==> src/rtl/manh_weight_updater_if.sv <==
`default_nettype none
// ============================================================================
//  Module      : manh_weight_updater_if
//  Description : Weight / gradient memory bus used by the Manhattan-rule
//                weight updater. Master = updater, slave = memory side.
//  Revision    : 1.0 - initial release
// ============================================================================
interface manh_weight_updater_if #(
  parameter int DATA_W = 16,
  parameter int ADDR_W = 5
);
  logic              w_rd_en;
  logic [ADDR_W-1:0] w_addr;
  logic [DATA_W-1:0] w_rd_data;
  logic [1:0]        grad_sign;
  logic              w_wr_en;
  logic [ADDR_W-1:0] w_wr_addr;
  logic [DATA_W-1:0] w_wr_data;

  modport master (
    output w_rd_en, w_addr, w_wr_en, w_wr_addr, w_wr_data,
    input  w_rd_data, grad_sign
  );

  modport slave (
    input  w_rd_en, w_addr, w_wr_en, w_wr_addr, w_wr_data,
    output w_rd_data, grad_sign
  );
endinterface
`default_nettype wire

==> src/rtl/manh_weight_updater.sv <==
`default_nettype none
// ============================================================================
//  Module      : manh_weight_updater
//  Description : One Manhattan-rule update sweep over both layers per start
//                strobe: read old weight + gradient sign, step by +/-ETA,
//                write back. Three-stage pipeline (read, data, write).
//                Optional macro MANH_SAT_EN: saturate results to the signed
//                range instead of two's-complement wrap-around.
//  Revision    : 1.0 - initial release
// ============================================================================
module manh_weight_updater #(
  parameter int DATA_W   = 16,
  parameter int ADDR_W   = 5,
  parameter int L1_COUNT = 20,
  parameter int L2_COUNT = 10,
  parameter int ETA      = 8
) (
  input  wire logic              clk,
  input  wire logic              rst,
  input  wire logic              training_mode,
  input  wire logic              old_weight_rd,
  manh_weight_updater_if.master  mem,
  output logic                   busy,
  output logic                   first_manh_finished,
  output logic                   second_manh_finished
);

  localparam logic [ADDR_W-1:0] c_LAST    = ADDR_W'(L1_COUNT + L2_COUNT - 1);
  localparam logic [ADDR_W-1:0] c_L1_LAST = ADDR_W'(L1_COUNT - 1);
  localparam logic [ADDR_W-1:0] c_ONE     = ADDR_W'(1);
  localparam logic [DATA_W:0]   c_ETA_EXT = (DATA_W+1)'(ETA);
`ifdef MANH_SAT_EN
  localparam logic [DATA_W-1:0] c_MAX     = {1'b0, {(DATA_W-1){1'b1}}};
  localparam logic [DATA_W-1:0] c_MIN     = {1'b1, {(DATA_W-1){1'b0}}};
`endif

  typedef enum logic [1:0] {
    S_IDLE  = 2'd0,
    S_SWEEP = 2'd1,
    S_DRAIN = 2'd2
  } state_t;

  state_t            r_state;
  logic              r_drain;
  logic              r_v2;
  logic [ADDR_W-1:0] r_a2;
  logic [DATA_W:0]   w_old_ext;
  logic [DATA_W:0]   w_sum;
  logic [DATA_W-1:0] w_res;

  // Sweep control: issue one read per cycle, then two drain cycles so the
  // last two weights leave the pipeline before a new start is accepted.
  always_ff @(posedge clk or posedge rst) begin
    if (rst) begin
      r_state     <= S_IDLE;
      r_drain     <= 1'b0;
      busy        <= 1'b0;
      mem.w_rd_en <= 1'b0;
      mem.w_addr  <= '0;
    end else begin
      case (r_state)
        S_IDLE: begin
          if (old_weight_rd && training_mode) begin
            r_state     <= S_SWEEP;
            busy        <= 1'b1;
            mem.w_rd_en <= 1'b1;
            mem.w_addr  <= '0;
          end
        end
        S_SWEEP: begin
          if (mem.w_addr == c_LAST) begin
            r_state     <= S_DRAIN;
            r_drain     <= 1'b0;
            mem.w_rd_en <= 1'b0;
            mem.w_addr  <= '0;
          end else begin
            mem.w_addr  <= mem.w_addr + c_ONE;
          end
        end
        S_DRAIN: begin
          if (r_drain) begin
            r_state <= S_IDLE;
            busy    <= 1'b0;
          end else begin
            r_drain <= 1'b1;
          end
        end
        default: begin
          r_state     <= S_IDLE;
          busy        <= 1'b0;
          mem.w_rd_en <= 1'b0;
        end
      endcase
    end
  end

  // Track which address the returning memory data belongs to.
  always_ff @(posedge clk or posedge rst) begin
    if (rst) begin
      r_v2 <= 1'b0;
      r_a2 <= '0;
    end else begin
      r_v2 <= mem.w_rd_en;
      r_a2 <= mem.w_addr;
    end
  end

  // Manhattan step at one extra bit so the overflow is visible before reduction.
  always_comb begin
    w_old_ext = {mem.w_rd_data[DATA_W-1], mem.w_rd_data};
    case (mem.grad_sign)
      2'b01:   w_sum = w_old_ext - c_ETA_EXT;
      2'b11:   w_sum = w_old_ext + c_ETA_EXT;
      default: w_sum = w_old_ext;
    endcase
`ifdef MANH_SAT_EN
    if (w_sum[DATA_W] != w_sum[DATA_W-1]) begin
      w_res = w_sum[DATA_W] ? c_MIN : c_MAX;
    end else begin
      w_res = w_sum[DATA_W-1:0];
    end
`else
    w_res = w_sum[DATA_W-1:0];
`endif
  end

  // Registered write-back port; data holds its last value between writes.
  always_ff @(posedge clk or posedge rst) begin
    if (rst) begin
      mem.w_wr_en   <= 1'b0;
      mem.w_wr_addr <= '0;
      mem.w_wr_data <= '0;
    end else begin
      mem.w_wr_en   <= r_v2;
      mem.w_wr_addr <= r_a2;
      if (r_v2) begin
        mem.w_wr_data <= w_res;
      end
    end
  end

  // Layer-done pulses follow the cycle in which each layer's last weight is written.
  always_ff @(posedge clk or posedge rst) begin
    if (rst) begin
      first_manh_finished  <= 1'b0;
      second_manh_finished <= 1'b0;
    end else begin
      first_manh_finished  <= mem.w_wr_en && (mem.w_wr_addr == c_L1_LAST);
      second_manh_finished <= mem.w_wr_en && (mem.w_wr_addr == c_LAST);
    end
  end

endmodule
`default_nettype wire
==> src/flat_wrapper.sv <==
// flat-port wrapper written by rule: the top's interface ports become plain ports
module manh_weight_updater_flat 
#(
  parameter int DATA_W   = 16,
  parameter int ADDR_W   = 5,
  parameter int L1_COUNT = 20,
  parameter int L2_COUNT = 10,
  parameter int ETA      = 8
)
  (clk, rst, training_mode, old_weight_rd, busy, first_manh_finished, second_manh_finished, mem_w_rd_en, mem_w_addr, mem_w_wr_en, mem_w_wr_addr, mem_w_wr_data, mem_w_rd_data, mem_grad_sign);
  manh_weight_updater_if #(.DATA_W(DATA_W), .ADDR_W(ADDR_W)) mem_i ();
  input  wire logic clk;
  input  wire logic rst;
  input  wire logic training_mode;
  input  wire logic old_weight_rd;
  output logic busy;
  output logic first_manh_finished;
  output logic second_manh_finished;
  output wire logic [$bits(mem_i.w_rd_en)-1:0] mem_w_rd_en;
  output wire logic [$bits(mem_i.w_addr)-1:0] mem_w_addr;
  output wire logic [$bits(mem_i.w_wr_en)-1:0] mem_w_wr_en;
  output wire logic [$bits(mem_i.w_wr_addr)-1:0] mem_w_wr_addr;
  output wire logic [$bits(mem_i.w_wr_data)-1:0] mem_w_wr_data;
  input wire logic [$bits(mem_i.w_rd_data)-1:0] mem_w_rd_data;
  input wire logic [$bits(mem_i.grad_sign)-1:0] mem_grad_sign;
  assign mem_w_rd_en = mem_i.w_rd_en;
  assign mem_w_addr = mem_i.w_addr;
  assign mem_w_wr_en = mem_i.w_wr_en;
  assign mem_w_wr_addr = mem_i.w_wr_addr;
  assign mem_w_wr_data = mem_i.w_wr_data;
  assign mem_i.w_rd_data = mem_w_rd_data;
  assign mem_i.grad_sign = mem_grad_sign;
  manh_weight_updater #(.DATA_W(DATA_W), .ADDR_W(ADDR_W), .L1_COUNT(L1_COUNT), .L2_COUNT(L2_COUNT), .ETA(ETA)) u_core (.clk(clk), .rst(rst), .training_mode(training_mode), .old_weight_rd(old_weight_rd), .mem(mem_i), .busy(busy), .first_manh_finished(first_manh_finished), .second_manh_finished(second_manh_finished));
endmodule
==> config.mk <==
export PLATFORM = ihp-sg13g2
export DESIGN_NAME = manh_weight_updater_flat
export DESIGN_NICKNAME = d
export VERILOG_FILES = /design/src/rtl/manh_weight_updater_if.sv /design/src/rtl/manh_weight_updater.sv /design/src/flat_wrapper.sv
export SDC_FILE = /design/constraint.sdc
export NUM_CORES = 1
export LEC_CHECK = 0
export BUFFER_PORTS_ARGS = -buffer_cell sg13g2_buf_2
export CAP_MARGIN = 15
export CORE_MARGIN = 20
export CORE_UTILIZATION = 56
export DETAILED_ROUTE_END_ITERATION = 16
export GPL_TIMING_DRIVEN = 1
export PLACE_DENSITY = 0.83
export SYNTH_ARGS = -nofsm -noshare
export SYNTH_HDL_FRONTEND = slang
export SYNTH_SLANG_ARGS = --single-unit
==> constraint.sdc <==
create_clock -name clk -period 2.6 [get_ports clk]
set_input_delay 0.13 -clock clk [delete_from_list [all_inputs] [get_ports clk]]
set_output_delay 0.13 -clock clk [all_outputs]
set_load 0.1 [all_outputs]
## Word level (Yosys, flattened, before mapping)

Cells that the tools add are included.

- Register bits after elaboration: 40
- Bits of input ports: 22
- Word-level logic and storage cells: 52

- Add/sub/neg operators: 3
- Equality and inequality tests: 10
- Mux-type cells: 14
- Bitwise gates (word level): 2
- Reductions and logical operators: 11

Operators by type and width:

| cell | number |
|---|---|
| $pmux 16 s2 | 1 |
| $add 16x5->16 const B | 1 |
| $sub 16x5->16 const B | 1 |
| $eq 5x5->1 const B | 3 |
| $mux 5 | 2 |
| $pmux 5 s2 | 1 |
| $reduce_and 3->1 | 3 |
| $mux 2 | 3 |
| $ne 2x1->1 const B | 3 |
| $pmux 1 s3 | 2 |
| $pmux 2 s3 | 1 |
| $add 5x1->5 const B | 1 |
| $eq 2x1->1 const B | 2 |
| $eq 2x2->1 const B | 2 |
| $reduce_and 2->1 | 2 |
| $reduce_bool 2->1 | 2 |
| $logic_and 1x1->1 | 3 |
| $mux 1 | 3 |
| $logic_not 2->1 | 1 |
| $not 1->1 | 2 |
| $pmux 1 s2 | 1 |

## Depth between registers and ports, before layout

Gate-level depths: netlist of run 1.

- Word-level depth: 3
- Depth in mapped cells: 6
- Mapped depth without buffers: 5

## Worst setup path before layout of run 1

OpenSTA, ideal clock, no wires.

- Path kind: register to register
- Start: reg u_core.mem.w_addr[3] (netlist name)
- End: reg u_core.mem.w_addr[2] (netlist name)
- Setup time: 0.122 ns
- Arrival time: 1.091 ns
- Data required time: 2.478 ns
- Slack: 1.387 ns
- Cell stages (with the launch flop): 6
- Path through: dfrbpq_1 nand3_1 nor3_1 a21oi_1 nor2_1 nor2_1

- Word-level cells in the longest chain between the ends: 3

Ends and longest elaborated chain:

| item | RTL line | source |
|---|---|---|
| $eq 5x5->1 | manh_weight_updater.sv:71 | `if (mem.w_addr == c_LAST) begin` |
| $mux 5 | manh_weight_updater.sv:71 |  |
| $pmux 5 s2 | manh_weight_updater.sv:61 | `case (r_state)` |

No other way between the ends.
A chain may end at the register's enable or synchronous reset.

## Final worst setup path of run 1

- Start: in mem_grad_sign[1]
- End: reg u_core.mem.w_wr_data[15] (netlist name)

- Word-level cells in the longest chain between the ends: 2
- Elaborated cells between the ends (all ways): 3
- Those cells by class: eq/ne (2); mux (1)

Ends and longest elaborated chain:

| item | RTL line | source |
|---|---|---|
| start: declaration | flat_wrapper.sv:25 | `input wire logic [$bits(mem_i.grad_sign)-1:0] mem_grad_sign;` |
| $eq 2x2->1 or $eq 2x1->1 (tied branches) | manh_weight_updater.sv:111 | `case (mem.grad_sign)` |
| $pmux 16 s2 * | manh_weight_updater.sv:111 |  |

Every way passes the cells marked *; elsewhere a longest branch is shown, timed or not.

==> qor.txt, run 1 <==
Outcome - finished, final reports clean
Ratio of cells with drive above 1 in the final layout - 21.7%
PortBufs - 52
Final HPWL DP - 5.41 mm
Gpl congestion - 0.556
Well Taps - 0
Flop2flop setup slack - 1540 ps
Starting Density - 58.9%
CP cell instances - buf_2, buf_1, nand2_2, o21ai_1, nand2b_2, mux2_1, mux2_1
IO Pins - 53
Place WS - 1280 ps
Total Power - 2.68 mW
Warnings, synthesis - 1
Syn_nets - 253
Post-Syn Area per Cell - 16.8 µm²
Post-synth cell types - 32
Critical path launch point type - input pin
Final antenna-violating net count - 0
Slowest-stage cell, CP - o21ai_1
Fmax - 904 MHz
Die area - 15200 µm²
Skew final - 6.16 ps
Initial antenna violation count - 0
Final Hold Vio Count - 0
Max_slew headroom - 88.9%
Crit. End Element - flop
Final period util - 42.5%
PwrDens - 596 nW/µm²
Pleak - 153 nW
CP required - 2710 ps
TritonCTS buffer count - 9
Final WS setup - 1490 ps
Via Count - 1825
DRT Pass-1 Iters - 4
Worst Path Max Fanout - 8
Logic pwr share - 43.1%
Row cnt - 21
CTS H-tree lvls - 3
Post_cts resized - 0
Synth Register Bits - 40
Placed Cells - 290
TritonCTS clock tree - built
Final nets - 323
Int Pwr - 1.54 mW
Arr. time, crit path - 1210 ps
CTS Hold Buffers Added - 0
Final slew viol count - 0
Total Neg Setup Slack - 0 ps
Min cycle time layout - 1110 ps
Area leader, netlist - dfrbpq_1
Largest net degree at the start of global routing - 9
Post-route insts no fill - 299
Drc violations - 0
Number of diodes - 0
Buf+Inv Stages, Crit Path - 2
Top post-synthesis cells by area - dfrbpq_1 (50%), mux2_1 (5.6%), nor2_1 (5.0%), a21oi_1 (4.4%), nand2_1 (3.6%)
Top-area cell type share of the netlist area - 50.5%
Vias in the first global route - 1810
Psw - 1.14 mW
Initial DRC count - 105
Die span in y - 123 µm
Sink Count - 40
Clock latency on the worst-skew pair - 220 ps
Top_reg_cell synth - dfrbpq_1
Vias per inst - 6.10
Seq/Total Area, Yosys - 50.5%
Pins over their fanout limit - 0
CTS root buffer - buf_4
Post CTS Setup Buffer Count - 0
Leading cell types by count after synthesis - dfrbpq_1 (40), nor2_1 (27), a21oi_1 (19), nand2_1 (19), mux2_1 (12)
Hold WS - 109 ps
Mapped Cells - 231
Sequential Power Share - 47.4%
Worst Hold Class - in -> reg
Worst Tran Pin Value - 279 ps
Crit-path leading delay family - multiplexers
CTS max path bufs - 2
CP dominant cell by count - mux2_1
Most common cell in the netlist - dfrbpq_1
Core Area - 6590 µm²
RSZ-0062 raised after global routing - false
Mapped cell area - 3880 µm²
GRT Overall Usage - 6.58%
Maximum vdd drop - 0.00440 V
Clock-pin slew on the worst setup and hold paths - 40 ps
Crit Path Category - in -> reg
GRT overflow - 0
Max-capacitance violation count - 0
Final setup fails - 0
Final wirelength - 6.86 mm
Switching share of total power - 42.4%
First-pass GRT wire length - 11.4 mm
Clock power share - 9.5%
Post-DR wirelength/cell - 22.9 µm
Area Growth Syn to Fin - 15.8%
Max stage delay on crit path - 210 ps
Die width - 123 µm
==> layout make-up <==
| cell class | count | area [µm²] |
|---|---|---|
| multi-input cells | 171 | 1750 |
| flip-flops and latches | 40 | 1960 |
| fillers | 350 | 2100 |
| inverters | 10 | 54.4 |
| clock buffers | 9 | 131 |
| repair buffers | 69 | 595 |
==> routing by layer <==
metal / wire [µm] / global-route usage, %
Metal2: 3610 / 17.3
Metal3: 3070 / 9.98
Metal4: 173 / 0
Metal5: 0 / 0
==> metrics by stage <==
| step | utilization (%) | area (µm²) |
|---|---|---|
| final | 68.2 | 4490 |
| after global routing | 68.2 | 4490 |
| after CTS | 68.2 | 4490 |
| after detailed placement | 66.2 | 4360 |
| after global placement | 66.2 | 4360 |
| after floorplan | - | 3880 |
==> path summary, 6_finish.rpt <==
check / startpoint / endpoint / depth (start not counted)
setup / recovery: mem_grad_sign[1] / u_core.mem.w_wr_data[15] / 7
hold / removal: mem_w_rd_data[1] / u_core.mem.w_wr_data[1] / 2
setup reg to reg: u_core.r_v2 / u_core.mem.w_wr_data[12] / 6
hold reg to reg: u_core.r_a2[4] / u_core.mem.w_wr_addr[4] / 0
max in group asynchronous: rst / u_core.mem.w_wr_data[7] / 5
min in group asynchronous: rst / u_core.r_a2[0] / 2
==> kinds of logic after synthesis <==
| kind of cell | Yosys count | share of synthesized area [%] |
|---|---|---|
| flip-flops | 40 | 50.5 |
| AND/OR/NAND/NOR | 112 | 26.4 |
| multiplexers | 12 | 5.61 |
| XOR/XNOR | 11 | 4.11 |
| AO/OA/AOI/OAI | 36 | 9.07 |
| buffers and inverters | 20 | 4.30 |
==> power groups by stage <==
stage | logic, mW | registers, mW | clock network, mW
3_5_place_dp | 1.16 | 1.28 | 0
3_3_place_gp | 1.15 | 1.27 | 0
2_1_floorplan | 0.251 | 1.94 | 0
6_report | 1.15 | 1.27 | 0.255
4_1_cts | 1.17 | 1.27 | 0.265
5_1_grt | 1.22 | 1.29 | 0.283
==> registers in the layout, indices dropped and copies added, names as in the netlist <==
signal,flops
u_core.first_manh_finished,1
u_core.mem.w_wr_data,16
u_core.mem.w_wr_addr,5
u_core.mem.w_addr,5
u_core.r_v2,1
u_core.busy,1
u_core.mem.w_rd_en,1
u_core.r_state,2
u_core.r_a2,5
u_core.mem.w_wr_en,1
u_core.second_manh_finished,1
u_core.r_drain,1
==> worst register-to-register path, stage delays in order, from the launching register on <==
cell and delay, ps:
dfrbpq_1 240, buf_1 180, buf_1 160, nand2b_1 90, or2_1 110, a21o_1 110, nand4_1 40
==> placed cells by master, fill, tap and decap left out, types with 8 or more instances in the layout <==
cell / count
a21oi_1: 19
buf_1: 17
buf_2: 52
buf_4: 9
dfrbpq_1: 40
inv_1: 10
mux2_1: 12
nand2_1: 19
nand3_1: 11
nor2_1: 27
o21ai_1: 9
or2_1: 8
xnor2_1: 9
Power figures use the tool's default switching activity.
==> inputs of run 2 (changes only) <==
Settings changed: CORE_UTILIZATION 56 to 49, PLACE_DENSITY 0.83 to 0.77.
Clock period 2.6 ns to 0.95 ns, I/O delays scaled along.
==> qor.txt, run 2 (synthesis gave the netlist of run 1 again) <==
Worst Tran Pin Value - 222 ps (-57.3 ps)
TritonCTS clock tree - built
GRT overflow - 0 (unchanged)
Commonest non-fill, non-tap cells in the layout - buf_2 (53), buf_1 (46), dfrbpq_1 (35), nor2_1 (26), a21oi_1 (19)
Number of diodes - 0 (unchanged)
Crit. End Element - flop
Final wirelength - 7.53 mm (+9.9%)
Area Growth Syn to Fin - 23.9%
Logic pwr share - 43.3% (+0.2 points)
Vias per inst - 5.67 (-7.2%)
First-pass GRT wire length - 12.0 mm (+4.9%)
Total Neg Setup Slack - 0 ps (unchanged)
CP dominant cell by count - buf_1
Largest net degree at the start of global routing - 9 (unchanged)
CTS H-tree lvls - 3 (unchanged)
TritonCTS buffer count - 9 (unchanged)
Final nets - 350 (+8.4%)
Die width - 129 µm (+4.7%)
RSZ-0062 raised after global routing - false
Starting Density - 52.6% (-6.3 points)
Post CTS Setup Buffer Count - 0 (unchanged)
Max_slew headroom - 91.2% (+2.3 points)
Post-layout util - 65.1% (-3.0 points)
Max-capacitance violation count - 0 (unchanged)
Critical path launch point type - flop
Min cycle time layout - 869 ps
Final Hold Vio Count - 0 (unchanged)
Die span in y - 129 µm (+4.7%)
Top reg by flops - u_core.mem.w_wr_data
Crit-path leading delay family - buffers and inverters
Well Taps - 0 (unchanged)
Slowest-stage cell, CP - dfrbpq_1
CP required - 1040 ps (-1670 ps)
PwrDens - 1570 nW/µm² (+160%)
Clock-pin slew on the worst setup and hold paths - 40 ps (about the same)
Worst Path Max Fanout - 8 (unchanged)
DRT Pass-1 Iters - 4 (unchanged)
Pleak - 186 nW (+22%)
Switching share of total power - 42.2% (-0.28 points)
Total Power - 7.57 mW (+180%)
Skew final - 3.07 ps (-3.08 ps)
Multi-input gate area - 1780 µm² (+1.2%)
Gpl congestion - 0.501 (-9.9%)
Crit Path Category - reg -> reg
Die area - 16600 µm² (+9.5%)
Fillers - 396 (+13%)
Arr. time, crit path - 960 ps (-250 ps)
Clock power share - 10.4% (+0.9 points)
Sequential Power Share - 46.4% (-1.0 points)
Flip-flop count of the largest register after layout - 16 (unchanged)
Pins over their fanout limit - 0 (unchanged)
Drc violations - 0 (unchanged)
Most common cell after layout, fill and taps aside - buf_2
Post-DR wirelength/cell - 22.7 µm (-1.0%)
Psw - 3.19 mW (+180%)
IO Pins - 53 (unchanged)
Sink Count - 40 (unchanged)
Fmax - 1150 MHz
CTS root buffer - buf_4
Flop2flop setup slack - 80 ps (-1460 ps)
Initial DRC count - 70 (-33%)
Row cnt - 22 (+4.8%)
Final antenna-violating net count - 0 (unchanged)
Post_cts resized - 0 (unchanged)
Clock latency on the worst-skew pair - 220 ps (about the same)
Initial antenna violation count - 0 (unchanged)
Buf+Inv Stages, Crit Path - 2 (unchanged)
Maximum vdd drop - 0.0245 V (+460%)
Final slew viol count - 0 (unchanged)
Worst Hold Class - in -> reg
Vias in the first global route - 1918 (+6.0%)
FF+latch area - 1970 µm² (+0.46%)
Max stage delay on crit path - 240 ps (+30 ps)
Via Count - 1881 (+3.1%)
PortBufs - 52 (unchanged)
CP cell instances - buf_1, buf_1, nor2_1, a21oi_1
GRT Overall Usage - 6.50% (-0.075 points)
Int Pwr - 4.38 mW (+180%)
Ratio of cells with drive above 1 in the final layout - 23.5% (+1.8 points)
Outcome - finished, final reports clean
Core Area - 7380 µm² (+12%)
Final HPWL DP - 6.07 mm (+12%)
Final period util - 91.5%
Final setup fails - 0 (unchanged)
CTS max path bufs - 2 (unchanged)
## run 2: timing repair
item,CTS,global route
endpoints found under the setup margin,0,0
hold buffers,0,1
endpoints found under the hold margin,0,1
## run 2: worst reg2reg max path: cells and delay by family (launching register included)
kind	cells	stage delay, ps
buffers and inverters	2	360
DFF	1	240
AOI/OAI and AO/OA	1	80
and+or+nand+nor	1	70
## run 2: path summary, 6_finish.rpt
kind                                  start                       end  cells past startpoint
setup reg to reg                u_core.r_v2   u_core.mem.w_wr_data[5]                      4
hold / removal             mem_w_rd_data[1]   u_core.mem.w_wr_data[1]                      2
setup / recovery                u_core.r_v2   u_core.mem.w_wr_data[5]                      4
min in group asynchronous               rst  u_core.mem.w_wr_data[10]                      2
max in group asynchronous               rst   u_core.mem.w_wr_data[4]                      3
hold reg to reg              u_core.r_a2[3]   u_core.mem.w_wr_addr[3]                      0
## run 2: layout make-up
cell class,count,share of cell area (%)
clock buffers,15,3.62
inverters,10,1.17
multi-input cells,171,36.9
repair buffers,96,17.4
flip-flops and latches,40,40.9
## run 2: power groups by stage
| stage | Clock (mW) | Sequential [mW] | Combinational (mW) |
|---|---|---|---|
| 5_1_grt | 0.869 | 3.56 | 3.43 |
| 3_3_place_gp | 0 | 3.52 | 3.24 |
| 6_report | 0.783 | 3.51 | 3.27 |
| 3_5_place_dp | 0 | 3.53 | 3.30 |
| 2_1_floorplan | 0 | 5.34 | 0.697 |
| 4_1_cts | 0.807 | 3.51 | 3.30 |
## run 2: routing by layer
layer	global-route usage, %	wire length [µm]
Metal2	17.1	4210
Metal5	0	0
Metal3	9.78	3200
Metal4	0	123
## run 2: per-stage QoR
stage / cell area, µm² / setup WS, ps / std cells / hold slack (ps)
finish: 4810 / 81.0 / 332 / 28.7
detailed placement: 4620 / -80.0 / 316 / 184
global placement: 4620 / -65.1 / 316 / 184
global route: 4810 / 7.98 / 332 / 3.57
CTS: 4790 / 88.2 / 331 / 11.4
floorplan: 3910 / 10.4 / 231 / 177
==> inputs of run 3 (changes only) <==
Settings changed: GPL_TIMING_DRIVEN 1 to 0.
==> qor.txt, run 3 (synthesis gave the netlist of run 1 again) <==
CP dominant cell by count - mux2_1
Sink Count - 40 (unchanged)
FF+latch area - 1970 µm² (about the same)
Multi-input gate area - 1790 µm² (+0.61%)
Top reg by flops - u_core.mem.w_wr_data
Worst Tran Pin Value - 228 ps (+6.61 ps)
Initial antenna violation count - 0 (unchanged)
Pleak - 190 nW (+2.6%)
Skew final - 4.71 ps (+1.64 ps)
Max_slew headroom - 90.9% (-0.26 points)
Commonest non-fill, non-tap cells in the layout - buf_2 (55), dfrbpq_1 (34), nor2_1 (26), buf_1 (24), a21oi_1 (19)
Final wirelength - 7.28 mm (-3.4%)
Die width - 129 µm (unchanged)
Worst Path Max Fanout - 8 (unchanged)
CP required - 1060 ps (+20 ps)
Starting Density - 52.6% (unchanged)
Ratio of cells with drive above 1 in the final layout - 26.7% (+3.2 points)
Vias per inst - 5.79 (+2.3%)
Sequential Power Share - 46.3% (about the same)
First-pass GRT wire length - 11.6 mm (-3.0%)
Drc violations - 0 (unchanged)
Pins over their fanout limit - 0 (unchanged)
Fillers - 394 (-0.51%)
Most common cell after layout, fill and taps aside - buf_2
Maximum vdd drop - 0.0148 V (-40%)
Fmax - 1090 MHz (-5.2%)
CTS H-tree lvls - 3 (unchanged)
TritonCTS clock tree - built
Post-DR wirelength/cell - 23.1 µm (+1.8%)
Final Hold Vio Count - 0 (unchanged)
Arr. time, crit path - 1020 ps (+60 ps)
Buf+Inv Stages, Crit Path - 2 (unchanged)
Total Power - 7.55 mW (-0.15%)
Max-capacitance violation count - 0 (unchanged)
GRT Overall Usage - 6.39% (-0.12 points)
Row cnt - 22 (unchanged)
Flip-flop count of the largest register after layout - 16 (unchanged)
Switching share of total power - 42.1% (-0.097 points)
Final setup fails - 0 (unchanged)
CP cell instances - buf_8, buf_2, and4_2, o21ai_1, a22oi_1, mux2_1, mux2_1
Final HPWL DP - 5.61 mm (-7.6%)
Initial DRC count - 94 (+34%)
Worst Hold Class - in -> reg
GRT overflow - 0 (unchanged)
Psw - 3.18 mW (-0.38%)
Final WS setup - 33.5 ps (-47.4 ps)
RSZ-0062 raised after global routing - false
Number of diodes - 0 (unchanged)
Via Count - 1825 (-3.0%)
Area Growth Syn to Fin - 21.8%
Clock latency on the worst-skew pair - 230 ps (about the same)
Clock-pin slew on the worst setup and hold paths - 40 ps (about the same)
Final period util - 96.5% (+5.0 points)
Crit. End Element - flop
Clock power share - 10.7% (+0.3 points)
TritonCTS buffer count - 9 (unchanged)
PwrDens - 1600 nW/µm² (+1.6%)
CTS root buffer - buf_4
Final nets - 332 (-5.1%)
Int Pwr - 4.38 mW (about the same)
Vias in the first global route - 1871 (-2.5%)
Final antenna-violating net count - 0 (unchanged)
Largest net degree at the start of global routing - 9 (unchanged)
Slowest-stage cell, CP - and4_2
Core Area - 7380 µm² (unchanged)
Crit Path Category - in -> reg
Outcome - finished, final reports clean
Gpl congestion - 0.499 (-0.44%)
CTS max path bufs - 2 (unchanged)
Min cycle time layout - 916 ps (+47.4 ps)
Die span in y - 129 µm (unchanged)
PortBufs - 49 (-5.8%)
Final slew viol count - 0 (unchanged)
DRT Pass-1 Iters - 4 (unchanged)
Logic pwr share - 43.0% (-0.3 points)
Max stage delay on crit path - 230 ps (about the same)
Crit-path leading delay family - multiplexers
Place WS - -271 ps (-191 ps)
Well Taps - 0 (unchanged)
IO Pins - 53 (unchanged)
Critical path launch point type - input pin
Die area - 16600 µm² (unchanged)
[run 3: cell type report]
cell class                      instances  share of cell area [%]
Inverter                               10                    1.19
Multi-Input combinational cell        171                    37.8
Timing Repair Buffer                   69                    13.2
Buffer                                  9                    2.26
Sequential cell                        40                    41.7
Clock buffer                           16                    3.84
[run 3: power groups by stage]
stage | Combinational [mW] | Clock (mW) | Sequential [mW]
detailed placement | 3.25 | 0 | 3.52
global placement | 3.19 | 0 | 3.49
floorplan | 0.697 | 0 | 5.34
CTS | 3.26 | 0.835 | 3.50
global route | 3.41 | 0.907 | 3.56
finish | 3.25 | 0.807 | 3.50
[run 3: what timing repair did]
action                     CTS  global route
setup endpoints to repair   10            11
hold buffers                 0             2
pin swaps                    1             2
gates resized for setup      5             5
setup buffers                2             1
hold endpoints to repair     0             2
[run 3: worst paths after layout]
| kind | start | to | slack (ps) | depth (start not counted) |
|---|---|---|---|---|
| worst min-delay path | mem_w_rd_data[2] | u_core.mem.w_wr_data[2] | 30 | 2 |
| worst max-delay path | mem_w_rd_data[3] | u_core.mem.w_wr_data[14] | 30 | 7 |
| worst max register to register | u_core.r_v2 | u_core.mem.w_wr_data[9] | 80 | 6 |
| max in group asynchronous | rst | u_core.mem.w_wr_data[10] | 490 | 4 |
| worst min register to register | u_core.r_a2[1] | u_core.mem.w_wr_addr[1] | 200 | 0 |
| min in group asynchronous | rst | u_core.second_manh_finished | 170 | 3 |
[run 3: metrics by stage]
step	setup TNS (ps)	area (µm²)	std cells	hold slack, ps	util [%]
global route	0	4730	315	8.06	64.0
finish	0	4730	315	28.1	64.0
detailed placement	-1630	4470	295	185	60.5
CTS	0	4660	312	6.51	63.2
global placement	-600	4360	280	184	59.0
floorplan	0	3910	231	177	-
[run 3: routing by layer]
layer / up-vias / global-route usage [%] / wire [µm]
Metal5: - / 0 / 0
Metal4: 0 / 0 / 62
Metal3: 20 / 9.85 / 3230
Metal2: 803 / 16.5 / 3990
Metal1: 1002 / - / -
